### src/rtl/ppu_pkg.sv
// Shared definitions for the PPU CPU-side register block: register map,
// access-FSM encoding and small datapath helpers.
package ppu_pkg;

  localparam logic [2:0] PPUCTRL   = 3'd0;
  localparam logic [2:0] PPUMASK   = 3'd1;
  localparam logic [2:0] PPUSTATUS = 3'd2;
  localparam logic [2:0] OAMADDR   = 3'd3;
  localparam logic [2:0] OAMDATA   = 3'd4;
  localparam logic [2:0] PPUSCROLL = 3'd5;
  localparam logic [2:0] PPUADDR   = 3'd6;
  localparam logic [2:0] PPUDATA   = 3'd7;

  localparam logic [13:0] VRAM_STEP_ROW = 14'd32;
  localparam logic [13:0] VRAM_STEP_COL = 14'd1;

  typedef enum logic [0:0] {
    ACC_IDLE = 1'b0,
    ACC_HOLD = 1'b1
  } acc_state_t;

  // PPUCTRL bit 2 selects a row (32) or column (1) step through the nametable
  function automatic logic [13:0] vram_next(input logic [13:0] addr, input logic inc32);
    if (inc32) begin
      vram_next = addr + VRAM_STEP_ROW;
    end else begin
      vram_next = addr + VRAM_STEP_COL;
    end
  endfunction

  function automatic logic [7:0] status_byte(input logic vb, input logic s0, input logic ovf);
    status_byte = {vb, s0, ovf, 5'b00000};
  endfunction

endpackage

### src/rtl/ppu_reg_responder_chk.sv
// Protocol checks for the register responder's access sequencing.
module ppu_reg_responder_chk (
  input logic clk,
  input logic reset,
  input logic fill_pend,
  input logic stb7,
  input logic busy,
  input logic any_stb
);

  a_no_fill_collision: assert property (@(posedge clk) disable iff (reset) !(fill_pend && stb7));
  a_no_stb_in_hold:    assert property (@(posedge clk) disable iff (reset) !(busy && any_stb));

endmodule

### src/rtl/reg_access_detect.sv
// Turns the CPU select/write levels into single-cycle read/write strobes,
// one per held access, using an IDLE/HOLD FSM.
module reg_access_detect
  import ppu_pkg::*;
(
  input  logic clk,
  input  logic reset,
  input  logic sel,
  input  logic we,
  output logic wr_stb,
  output logic rd_stb,
  output logic busy
);

  acc_state_t state_r;
  acc_state_t state_s;
  logic       prev_sel_r;
  logic       prev_we_r;
  logic       we_chg_r;
  logic       we_chg_s;
  logic       stb_s;

  // State register plus previous-cycle samples of sel and WE
  always_ff @(posedge clk or posedge reset) begin
    if (reset) begin
      state_r    <= ACC_IDLE;
      prev_sel_r <= 1'b1;  // a select held across reset must not look like a new access
      prev_we_r  <= 1'b0;
      we_chg_r   <= 1'b0;
    end else begin
      state_r    <= state_s;
      prev_sel_r <= sel;
      prev_we_r  <= we;
      we_chg_r   <= we_chg_s;
    end
  end

  // Next state and strobe generation
  always_comb begin
    state_s  = state_r;
    stb_s    = 1'b0;
    we_chg_s = 1'b0;
    case (state_r)
      ACC_IDLE: begin
        if (sel && (!prev_sel_r || we_chg_r)) begin
          stb_s   = 1'b1;
          state_s = ACC_HOLD;
        end else begin
          state_s = ACC_IDLE;
        end
      end
      ACC_HOLD: begin
        if (!sel) begin
          state_s = ACC_IDLE;
        end else if (we != prev_we_r) begin
          // direction flip under a held select: re-arm through IDLE
          state_s  = ACC_IDLE;
          we_chg_s = 1'b1;
        end else begin
          state_s = ACC_HOLD;
        end
      end
      default: begin
        state_s = ACC_IDLE;
      end
    endcase
  end

  assign wr_stb = stb_s & we;
  assign rd_stb = stb_s & ~we;
  assign busy   = (state_r == ACC_HOLD);

endmodule

### src/rtl/ppu_reg_responder.sv
// CPU-facing PPU register block ($2000-$2007): register state, status flags,
// open-bus read latch and OAM/VRAM access strobes.
module ppu_reg_responder
  import ppu_pkg::*;
(
  input  logic        clk,
  input  logic        reset,
  input  logic        ppu_reg_cs,
  input  logic [2:0]  ppu_reg_addr,
  input  logic        WE,
  input  logic [7:0]  data_in,
  output logic [7:0]  data_out,
  input  logic        vblank_set,
  input  logic        vblank_clr,
  input  logic        sprite0_hit,
  input  logic        sprite_ovf,
  output logic [7:0]  ppuctrl,
  output logic [7:0]  ppumask,
  output logic        nmi,
  output logic [7:0]  oam_addr,
  output logic [7:0]  oam_wdata,
  output logic        oam_we,
  input  logic [7:0]  oam_rdata,
  output logic [13:0] vram_addr,
  output logic [7:0]  vram_wdata,
  output logic        vram_we,
  output logic        vram_re,
  input  logic [7:0]  vram_rdata,
  output logic [7:0]  scroll_x,
  output logic [7:0]  scroll_y
);

  logic        sel_s;
  logic        wr_stb_s;
  logic        rd_stb_s;
  logic        busy_s;
  logic        rd2_s;
  logic        stb7_s;
  logic [7:0]  rd_val_s;
  logic [7:0]  data_out_s;

  logic [7:0]  ppuctrl_r;
  logic [7:0]  ppumask_r;
  logic [7:0]  oam_addr_r;
  logic [7:0]  scroll_x_r;
  logic [7:0]  scroll_y_r;
  logic [7:0]  read_buf_r;
  logic [7:0]  rd_latch_r;
  logic [13:0] addr_t_r;
  logic [13:0] vram_addr_r;
  logic        toggle_r;
  logic        vblank_r;
  logic        sprite0_r;
  logic        ovf_r;
  logic        copy_pend_r;
  logic        fill_pend_r;

  assign sel_s = ~ppu_reg_cs;

  reg_access_detect u_detect (
    .clk    (clk),
    .reset  (reset),
    .sel    (sel_s),
    .we     (WE),
    .wr_stb (wr_stb_s),
    .rd_stb (rd_stb_s),
    .busy   (busy_s)
  );

  assign rd2_s  = rd_stb_s & (ppu_reg_addr == PPUSTATUS);
  assign stb7_s = (wr_stb_s | rd_stb_s) & (ppu_reg_addr == PPUDATA);

  // Register file, address/scroll latches and deferred VRAM address updates
  always_ff @(posedge clk or posedge reset) begin
    if (reset) begin
      ppuctrl_r   <= 8'h00;
      ppumask_r   <= 8'h00;
      oam_addr_r  <= 8'h00;
      scroll_x_r  <= 8'h00;
      scroll_y_r  <= 8'h00;
      read_buf_r  <= 8'h00;
      addr_t_r    <= 14'h0000;
      vram_addr_r <= 14'h0000;
      toggle_r    <= 1'b0;
      copy_pend_r <= 1'b0;
      fill_pend_r <= 1'b0;
    end else begin
      copy_pend_r <= 1'b0;
      fill_pend_r <= 1'b0;
      if (copy_pend_r) begin
        vram_addr_r <= addr_t_r;
      end
      if (fill_pend_r) begin
        read_buf_r  <= vram_rdata;
        vram_addr_r <= vram_next(vram_addr_r, ppuctrl_r[2]);
      end
      if (wr_stb_s) begin
        case (ppu_reg_addr)
          PPUCTRL: ppuctrl_r <= data_in;
          PPUMASK: ppumask_r <= data_in;
          OAMADDR: oam_addr_r <= data_in;
          OAMDATA: oam_addr_r <= oam_addr_r + 8'd1;
          PPUSCROLL: begin
            if (toggle_r) begin
              scroll_y_r <= data_in;
            end else begin
              scroll_x_r <= data_in;
            end
            toggle_r <= ~toggle_r;
          end
          PPUADDR: begin
            if (toggle_r) begin
              addr_t_r[7:0] <= data_in;
              copy_pend_r   <= 1'b1;
            end else begin
              addr_t_r[13:8] <= data_in[5:0];
            end
            toggle_r <= ~toggle_r;
          end
          PPUDATA: vram_addr_r <= vram_next(vram_addr_r, ppuctrl_r[2]);
          default: ;
        endcase
      end else if (rd_stb_s) begin
        case (ppu_reg_addr)
          PPUSTATUS: toggle_r <= 1'b0;
          PPUDATA:   fill_pend_r <= 1'b1;  // vram_rdata lands next cycle
          default:   ;
        endcase
      end
    end
  end

  // Status flags: vblank_clr beats vblank_set, which beats a status-read clear
  always_ff @(posedge clk or posedge reset) begin
    if (reset) begin
      vblank_r  <= 1'b0;
      sprite0_r <= 1'b0;
      ovf_r     <= 1'b0;
    end else begin
      if (vblank_clr) begin
        vblank_r  <= 1'b0;
        sprite0_r <= 1'b0;
        ovf_r     <= 1'b0;
      end else begin
        if (vblank_set) begin
          vblank_r <= 1'b1;
        end else if (rd2_s) begin
          vblank_r <= 1'b0;
        end
        if (sprite0_hit) begin
          sprite0_r <= 1'b1;
        end
        if (sprite_ovf) begin
          ovf_r <= 1'b1;
        end
      end
    end
  end

  // Read latch: holds the strobe-cycle value for HOLD and open-bus reads
  always_ff @(posedge clk or posedge reset) begin
    if (reset) begin
      rd_latch_r <= 8'h00;
    end else if (rd_stb_s) begin
      rd_latch_r <= rd_val_s;
    end
  end

  // Pre-side-effect read value and read data mux
  always_comb begin
    rd_val_s   = rd_latch_r;
    data_out_s = rd_latch_r;
    case (ppu_reg_addr)
      PPUSTATUS: rd_val_s = status_byte(vblank_r, sprite0_r, ovf_r);
      OAMDATA:   rd_val_s = oam_rdata;
      PPUDATA:   rd_val_s = read_buf_r;
      default:   rd_val_s = rd_latch_r;
    endcase
    if (rd_stb_s) begin
      data_out_s = rd_val_s;
    end else begin
      data_out_s = rd_latch_r;
    end
  end

  assign data_out   = data_out_s;
  assign ppuctrl    = ppuctrl_r;
  assign ppumask    = ppumask_r;
  assign nmi        = vblank_r & ppuctrl_r[7];
  assign oam_addr   = oam_addr_r;
  assign oam_wdata  = data_in;
  assign oam_we     = wr_stb_s & (ppu_reg_addr == OAMDATA);
  assign vram_addr  = vram_addr_r;
  assign vram_wdata = data_in;
  assign vram_we    = wr_stb_s & (ppu_reg_addr == PPUDATA);
  assign vram_re    = rd_stb_s & (ppu_reg_addr == PPUDATA);
  assign scroll_x   = scroll_x_r;
  assign scroll_y   = scroll_y_r;

  ppu_reg_responder_chk u_chk (
    .clk       (clk),
    .reset     (reset),
    .fill_pend (fill_pend_r),
    .stb7      (stb7_s),
    .busy      (busy_s),
    .any_stb   (wr_stb_s | rd_stb_s)
  );

endmodule
### config.mk
export PLATFORM = ihp-sg13g2
export DESIGN_NAME = ppu_reg_responder
export DESIGN_NICKNAME = d
export VERILOG_FILES = /design/src/rtl/ppu_pkg.sv /design/src/rtl/ppu_reg_responder_chk.sv /design/src/rtl/reg_access_detect.sv /design/src/rtl/ppu_reg_responder.sv
export SDC_FILE = /design/constraint.sdc
export NUM_CORES = 1
export LEC_CHECK = 0
export ABC_AREA = 1
export BUFFER_PORTS_ARGS = -buffer_cell sg13g2_buf_4
export CAP_MARGIN = 10
export CORE_MARGIN = 20
export CORE_UTILIZATION = 50
export DETAILED_ROUTE_END_ITERATION = 7
export PLACE_DENSITY_LB_ADDON = 0.25
export REMOVE_ABC_BUFFERS = 1
export SYNTH_ARGS = -nofsm -noshare
export SYNTH_HDL_FRONTEND = slang
export SYNTH_SLANG_ARGS = --single-unit
export TNS_END_PERCENT = 50
### constraint.sdc
create_clock -name clk -period 3.3 [get_ports clk]
set_clock_uncertainty 0.2 [all_clocks]
set_input_delay 0.99 -clock clk [delete_from_list [all_inputs] [get_ports clk]]
set_output_delay 0.99 -clock clk [all_outputs]
set_load 0.02 [all_outputs]
==> results.json, run 1 <==
{
  "status": "finished with violations",
  "violations": "fanout limit",
  "ys_seq_area_share_pct": 59.8,
  "finalCritPeriodShare_pct": 96.6,
  "cts_tree": "built",
  "cp.required_ns": 2.11,
  "ys_types": 24,
  "start_util_pct": 51.4,
  "rsz0062_at_grt": "no",
  "place_hpwl_mm": 12.9,
  "max_stage_delay_ns": 0.24,
  "p_int_mw": 2.43,
  "p_leak_nw": 400,
  "ys_seq_elements": 94,
  "slew_viol_final": 0,
  "vias": 3471,
  "fmax_ghz": 0.314,
  "antenna_found_initial": 0,
  "power_density_mw_per_mm2": 314,
  "syn_area_mm2": 0.00769,
  "pwr-share-comb_pct": 17.6,
  "yosysWarnings": 1,
  "io_pins": 117,
  "area_growth_pct": 26.8,
  "vias_per_cell": 5.79,
  "wl_per_cell_um": 26.5,
  "path_common_cell": "nor2_1",
  "firstDrtPassIters": 4,
  "drc": 0,
  "cts_setup_buffers": 0,
  "gr-total-overflow": 0,
  "root_buffer": "buf_4",
  "cp-end-kind": "output pin",
  "antenna_left": 0,
  "die-area_mm2": 0.0269,
  "insertion_delay_ns": 0.33,
  "tightest_slew_ns": 0.351,
  "synth.top_cells.by_count": "nand2_1 (108), dfrbpq_1 (94), o21ai_1 (66)",
  "synth.largest_area_cell": "dfrbpq_1",
  "cts_sinks": 94,
  "synth_ff_type": "dfrbpq_1",
  "min_path_cells": 2,
  "finalHoldViolCount": 0,
  "p_switching_mw": 0.632,
  "fillerInstances": 734,
  "cts_max_level": 4,
  "hold_path.class": "reg2reg",
  "start_kind": "primary input",
  "antenna-diode-count": 0,
  "core_area_mm2": 0.0150,
  "dpl-instance-area_mm2": 0.00935,
  "synthTopCellsByArea": "dfrbpq_1 (60%), nand2_1 (10%), o21ai_1 (7.8%), inv_1 (3.9%), nand3_1 (2.5%)",
  "path_cells": "buf_4, nor2_1, o21ai_1, nor2_1, inv_1, nor2_1, nand2_1, nand3_1, buf_4",
  "min_to": "addr_t_r[12]$_DFFE_PP0P_",
  "clk_path_buf_depth": 2,
  "r2r_start": "u_detect.we_chg_r$_DFF_PP0_",
  "regToRegEndpoint": "vram_addr[6]$_DFF_PP0_",
  "die_w_um": 164,
  "die_h_um": 164,
  "switching_share_pct": 20.7,
  "grt_max_degree": 17,
  "critPathKind": "in2out",
  "avgSynthCellArea_um2": 16.6,
  "maxCapViolCount": 0,
  "finalHoldWorstSlack_ns": 0.0885,
  "slew_headroom_pct": 86.0,
  "cp_slowest_cell": "nor2_1",
  "n_tap_cell": 0,
  "critPathArrivalTime_ns": 2.00,
  "yosysMostFrequentCell": "nand2_1",
  "rows": 32,
  "drv_fanout": 1,
  "layout_min_cycle_time_ns": 3.19,
  "ir_worst_vdd_v": 0.00482,
  "grt_pass1_vias": 3599,
  "drt_wl_total_mm": 15.9,
  "rrSetupSlack_ns": 1.53,
  "drt_iter0_markers": 207,
  "power.share.clock_pct": 20.8,
  "min_from": "addr_t_r[12]$_DFFE_PP0P_",
  "track_usage_pct": 8.23,
  "numCtsBuffers": 17,
  "final_nets": 635,
  "path_max_fanout": 7,
  "synth_top_area_share_pct": 59.8,
  "grt_pass1_wl_mm": 24.7,
  "place_congestion": 0.570,
  "io_buffers": 116,
  "drive_gt1_share_pct": 24.3,
  "synthCells": 464,
  "finalSetupViolCount": 0,
  "tns_ns": 0,
  "path_clk_slew_ns": 0.03,
  "ff2ff_path_depth": 11,
  "post-route-cell-area_mm2": 0.00976,
  "seqPwrFrac_pct": 61.7
}
final cells by class:
cell class                      count  area (um2)  area share, %
Sequential cell                    94        4600           47.2
Timing Repair Buffer              147        1910           19.6
Multi-Input combinational cell    283        2520           25.8
Inverter                           57         318           3.25
Clock inverter                      2        10.9          0.112
Clock buffer                       17         392           4.02
metal layers:
layer   vias to the layer above  routed length, um  track usage (%)
Metal4                        0                355                0
Metal2                     1572               8650             21.4
Metal5                        -                  0                0
Metal3                       54               6890             12.5
Metal1                     1845                  -                -
flip-flops by register name, summed over array words and instances (netlist names), 8 cells and up:
register / flops
rd_latch_r: 8
vram_addr: 14
addr_t_r: 14
scroll_x: 8
scroll_y: 8
ppumask: 8
oam_addr: 8
ppuctrl: 8
read_buf_r: 8
cell families after synthesis:
group,after synthesis,synth area share [%]
flops,94,59.8
mux,10,2.36
buf+inv,87,7.50
xor+xnor,6,1.13
compound gates,87,10.8
simple gates,180,18.4
worst max-delay path by stage:
stage,cells after the start,start,endpoint
after floorplan,6,ppu_reg_addr[1],data_out[5]
after global placement,9,ppu_reg_cs,data_out[7]
after detailed placement,9,ppu_reg_addr[1],data_out[5]
after CTS,9,ppu_reg_addr[1],data_out[5]
after global routing,9,ppu_reg_cs,data_out[7]
final,9,ppu_reg_cs,data_out[0]
power by group through the flow:
stage               sequential, mW  combinational (mW)  clock [mW]
detailed placement            1.91               0.545           0
global route                  1.91               0.584       0.687
CTS                           1.89               0.546       0.652
floorplan                     1.96               0.188           0
finish                        1.89               0.538       0.637
global placement              1.90               0.530           0
worst max-delay path: cells and delay by family:
| kind | cells | cell delay (ns) |
|---|---|---|
| simple gates | 5 | 0.63 |
| buf+inv | 3 | 0.27 |
| compound gates | 1 | 0.10 |
timing repair:
action                     4_1_cts  5_1_grt
hold buffers                     0        0
gates resized for setup          0        1
setup endpoints to repair        0        4
stage by stage:
step           setup WS, ns  utilization [%]  std cells  power, mW
3_3_place_gp          0.176             62.4        581       2.43
3_5_place_dp          0.117             62.4        581       2.45
5_1_grt             0.00489             65.1        600       3.18
2_1_floorplan         0.206                -        434       2.15
4_1_cts               0.116             65.1        600       3.09
6_report              0.111             65.1        600       3.06
placed cells by master, fill, tap and decap left out, types with 6 or more instances in the layout:
cell	count
a22oi_1	16
buf_1	28
buf_4	117
buf_8	16
dfrbpq_1	94
inv_1	57
mux2_1	10
nand2_1	107
nand3_1	21
nor2_1	25
nor2b_1	6
nor3_1	7
o21ai_1	66
xnor2_1	6
(Power assumes the default switching activity.)
==> inputs of run 2 (changes only) <==
- CORE_UTILIZATION: 50 -> 25
- CTS_BUF_LIST: unset -> sg13g2_buf_2
- SLEW_MARGIN: unset -> 20
==> results.json, run 2 (synthesis results as in run 1) <==
{
  "grt_busiest_layer": "Metal2",
  "drt_wl_total_mm": 17.7,
  "dp_slack_ns": 0.111,
  "critical-path-top-delay-family": "simple AND/OR/NAND/NOR gates",
  "firstDrtPassIters": 4,
  "rrSetupSlack_ns": 1.59,
  "switching_share_pct": 22.1,
  "vias": 3486,
  "wl_per_cell_um": 29.3,
  "min_from": "addr_t_r[0]$_DFFE_PP0P_",
  "dr_wl_metal3_mm": 8.14,
  "seqPwrFrac_pct": 68.0,
  "antenna_found_initial": 0,
  "fillerInstances": 1969,
  "critical_path.endpoint": "data_out[5]",
  "max_stage_delay_ns": 0.21,
  "antenna-diode-count": 0,
  "path_max_fanout": 8,
  "r2r_start": "u_detect.we_chg_r$_DFF_PP0_",
  "post-route-cell-area_mm2": 0.00955,
  "final_util_pct": 32.0,
  "worst-path-buf-inv": 2,
  "drt_iter0_markers": 164,
  "p_switching_mw": 0.611,
  "wl_metal2_mm": 9.38,
  "slew_headroom_pct": 86.5,
  "path_clk_slew_ns": 0.07,
  "cp_slowest_cell": "nand2_1",
  "grt_max_degree": 17,
  "critPathArrivalTime_ns": 1.94,
  "finalHoldViolCount": 0,
  "die-area_mm2": 0.0464,
  "hold_path.class": "reg2reg",
  "wl_metal4_um": 155,
  "ir_worst_vdd_v": 0.00427,
  "area_growth_pct": 24.1,
  "metal2_usage_pct": 13.0,
  "tns_ns": 0,
  "status": "finished with violations",
  "rows": 45,
  "ff2ff_path_depth": 10,
  "io_pins": 117,
  "crit_cells": 8,
  "root_buffer": "buf_2",
  "slew_viol_final": 0,
  "insertion_delay_ns": 0.36,
  "hold_buffers": 0,
  "layout_setup_ws_ns": 0.165,
  "n_tap_cell": 0,
  "fmax_ghz": 0.319,
  "cts_tree": "built",
  "critPathLaunch": "ppu_reg_addr[0]",
  "track_usage_pct": 5.34,
  "cts_max_level": 4,
  "path_common_cell": "nand2_1",
  "dpl-instance-area_mm2": 0.00938,
  "grtUsagemetal3_pct": 8.78,
  "finalCritPeriodShare_pct": 95.0,
  "drive_gt1_share_pct": 24.0,
  "cts_sinks": 94,
  "rsz0062_at_grt": "no",
  "start_util_pct": 25.8,
  "p_leak_nw": 1320,
  "place_congestion": 0.552,
  "critPathKind": "in2out",
  "numCtsBuffers": 17,
  "drc": 0,
  "finalSetupViolCount": 0,
  "cp.required_ns": 2.11,
  "place_hpwl_mm": 14.2,
  "p_int_mw": 2.15,
  "drv_fanout": 1,
  "maxCapViolCount": 0,
  "path_cells": "buf_4, nor2_1, nand2_1, nand3_1, nand2_1, nand2_1, nand4_1, buf_4",
  "violations": "fanout limit",
  "clk_path_buf_depth": 2,
  "io_buffers": 116,
  "regToRegEndpoint": "vram_addr[3]$_DFF_PP0_",
  "final_cell_mix": "buf_4 (116), nand2_1 (108), dfrbpq_1 (94)",
  "die_h_um": 215,
  "grt_util_metal4_pct": 0,
  "pwr-share-comb_pct": 19.6,
  "die_w_um": 215,
  "cts_setup_buffers": 0,
  "layout_min_cycle_time_ns": 3.13,
  "antenna_left": 0,
  "grt_pass1_wl_mm": 26.8,
  "gr-total-overflow": 0,
  "mostFrequentLayoutCell": "buf_4",
  "final_nets": 639,
  "grt_pass1_vias": 3688,
  "vias_per_cell": 5.77,
  "core_area_mm2": 0.0298,
  "start_kind": "primary input",
  "power_density_mw_per_mm2": 289,
  "cp-end-kind": "output pin",
  "tightest_slew_ns": 0.338,
  "power.share.clock_pct": 12.4
}
[run 2: through the flow]
stage                     total power [mW]  instances  hold WS [ns]
after floorplan                       2.15        434        0.0675
after CTS                             2.79        604         0.104
after global placement                2.45        585        0.0805
after global routing                  2.89        604         0.120
final                                 2.76        604         0.101
after detailed placement              2.46        585        0.0837
[run 2: worst min path at each step]
stage / to / depth (start not counted)
6_report: addr_t_r[0]$_DFFE_PP0P_ / 2
5_1_grt: addr_t_r[13]$_DFFE_PP0P_ / 2
4_1_cts: addr_t_r[11]$_DFFE_PP0P_ / 2
3_5_place_dp: addr_t_r[11]$_DFFE_PP0P_ / 2
3_3_place_gp: addr_t_r[13]$_DFFE_PP0P_ / 2
2_1_floorplan: addr_t_r[12]$_DFFE_PP0P_ / 2
[run 2: power by group through the flow]
| stage | clock, mW | combinational (mW) | sequential [mW] |
|---|---|---|---|
| 2_1_floorplan | 0 | 0.188 | 1.96 |
| 3_3_place_gp | 0 | 0.543 | 1.91 |
| 3_5_place_dp | 0 | 0.553 | 1.91 |
| 4_1_cts | 0.355 | 0.553 | 1.88 |
| 5_1_grt | 0.398 | 0.595 | 1.89 |
| 6_report | 0.343 | 0.542 | 1.88 |
[run 2: per-layer routing]
layer	up-vias	part of all wire, %
Metal2	1622	53
Metal4	0	0.88
Metal1	1847	-
Metal5	-	0
Metal3	17	46
[run 2: worst min-delay path, stage by stage (launching register included)]
cell and delay, ns:
dfrbpq_1 0.20, nand2_1 0.04, o21ai_1 0.04
[run 2: layout make-up]
cell class	instances	area, um2	share of cell area [%]
Clock inverter	2	10.9	0.114
Timing Repair Buffer	151	1940	20.3
Sequential cell	94	4600	48.2
Multi-Input combinational cell	283	2520	26.4
Inverter	57	318	3.33
Clock buffer	17	154	1.62
[run 2: what timing repair did]
action	4_1_cts	5_1_grt
setup endpoints to repair	0	2
endpoints found under the hold margin	0	0
resized for setup	0	1
==> inputs of run 3 (changes only) <==
- CORE_ASPECT_RATIO: unset -> 0.8
==> results.json, run 3 (synthesis results as in run 1) <==
{
  "min_from": "addr_t_r[1]$_DFFE_PP0P_",
  "cp.required_ns": 2.11,
  "area_growth_pct": 24.1,
  "slew_headroom_pct": 82.8,
  "die_w_um": 236,
  "cts_sinks": 94,
  "path_cells": "buf_4, inv_1, nor3_1, inv_1, nand3_1, nand2_1, nand2_1, nand4_1, buf_4",
  "drt_iter0_markers": 102,
  "min_path_cells": 2,
  "r2r_start": "u_detect.we_chg_r$_DFF_PP0_",
  "place_congestion": 0.577,
  "root_buffer": "buf_2",
  "mostFrequentLayoutCell": "buf_4",
  "vias": 3420,
  "antenna_left": 0,
  "firstDrtPassIters": 4,
  "cp-end-kind": "output pin",
  "hold_path.class": "reg2reg",
  "grt_max_degree": 17,
  "worst-path-buf-inv": 4,
  "grt_pass1_wl_mm": 27.2,
  "tightest_slew_ns": 0.431,
  "drv_fanout": 1,
  "cts_resized": 0,
  "rows": 40,
  "place_hpwl_mm": 14.8,
  "min_to": "addr_t_r[1]$_DFFE_PP0P_",
  "die_h_um": 197,
  "core_area_mm2": 0.0296,
  "path_clk_slew_ns": 0.06,
  "cts_tree": "built",
  "finalCritPeriodShare_pct": 95.6,
  "max_stage_delay_ns": 0.23,
  "ff2ff_path_depth": 10,
  "final_cell_mix": "buf_4 (117), nand2_1 (108), dfrbpq_1 (94)",
  "power_density_mw_per_mm2": 289,
  "p_leak_nw": 1310,
  "n_tap_cell": 0,
  "regToRegEndpoint": "vram_addr[9]$_DFF_PP0_",
  "cts_max_level": 4,
  "slew_viol_final": 0,
  "status": "finished with violations",
  "track_usage_pct": 5.25,
  "rrSetupSlack_ns": 1.56,
  "drt_wl_total_mm": 18.0,
  "cp_slowest_cell": "nand2_1",
  "tns_ns": 0,
  "critical-path-top-delay-family": "simple AND/OR/NAND/NOR gates",
  "critPathKind": "in2out",
  "finalSetupViolCount": 0,
  "path_max_fanout": 8,
  "numCtsBuffers": 17,
  "drc": 0,
  "rsz0062_at_grt": "no",
  "layout_min_cycle_time_ns": 3.15,
  "clk_path_buf_depth": 2,
  "critPathArrivalTime_ns": 1.96,
  "wl_per_cell_um": 29.8,
  "hold_buffers": 0,
  "io_pins": 117,
  "antenna_found_initial": 0,
  "violations": "fanout limit",
  "start_util_pct": 26.0,
  "final_util_pct": 32.2,
  "fmax_ghz": 0.317,
  "final_nets": 639,
  "start_kind": "primary input",
  "ir_worst_vdd_v": 0.00539,
  "io_buffers": 116,
  "critPathLaunch": "ppu_reg_addr[2]",
  "grt_pass1_vias": 3876,
  "finalHoldViolCount": 0,
  "insertion_delay_ns": 0.34,
  "vias_per_cell": 5.66,
  "gr-total-overflow": 0,
  "cts_setup_buffers": 0,
  "maxCapViolCount": 0,
  "drive_gt1_share_pct": 23.8,
  "die-area_mm2": 0.0465,
  "antenna-diode-count": 0
}
[run 3: cell types whose count changed in the layout (fill, tap and decap cells not counted)]
cell,before,now
nor2_1,24,25
nor2_2,5,4
buf_2,19,18
buf_4,116,117
[run 3: stage by stage]
step	cells	power, mW	setup WS (ns)	instance area, um2	hold slack (ns)
final	604	2.76	0.145	9550	0.101
after global routing	604	2.89	0.000165	9550	0.121
after CTS	604	2.79	0.129	9550	0.107
after detailed placement	585	2.47	0.134	9380	0.0866
after global placement	585	2.46	0.175	9380	0.0819
after floorplan	434	2.15	0.206	7440	0.0675
[run 3: power breakdown]
part | internal [mW] | switching [mW] | total (mW)
clock | 0.103 | 0.235 | 0.339
sequential | 1.78 | 0.0954 | 1.88
combinational | 0.263 | 0.282 | 0.545
total | 2.15 | 0.612 | 2.76
[run 3: how the worst max path moves through the flow]
stage	slack, ns	cells after the start	end
after global routing	0.0002	9	data_out[5]
after detailed placement	0.13	9	data_out[5]
final	0.15	9	data_out[5]
after floorplan	0.21	6	data_out[5]
after global placement	0.17	10	data_out[7]
after CTS	0.13	9	data_out[5]
[run 3: metal layers]
| layer | wire length (um) | track usage (%) |
|---|---|---|
| Metal4 | 67 | 0 |
| Metal5 | 0 | 0 |
| Metal3 | 9480 | 10.2 |
| Metal2 | 8420 | 10.8 |
[run 3: area by class of cell]
type,count,area [um2]
fill,1926,20100
sequential,94,4600
multi-input combinational,283,2510
timing repair buffer,151,1950
inverter,57,318
clock buffer,17,154
clock inverter,2,10.9
[run 3: worst min-delay path: cells and delay by family, from the launching register on]
family	cells	cell delay, ns
flops	1	0.19
simple gates	1	0.04
compound gates	1	0.04
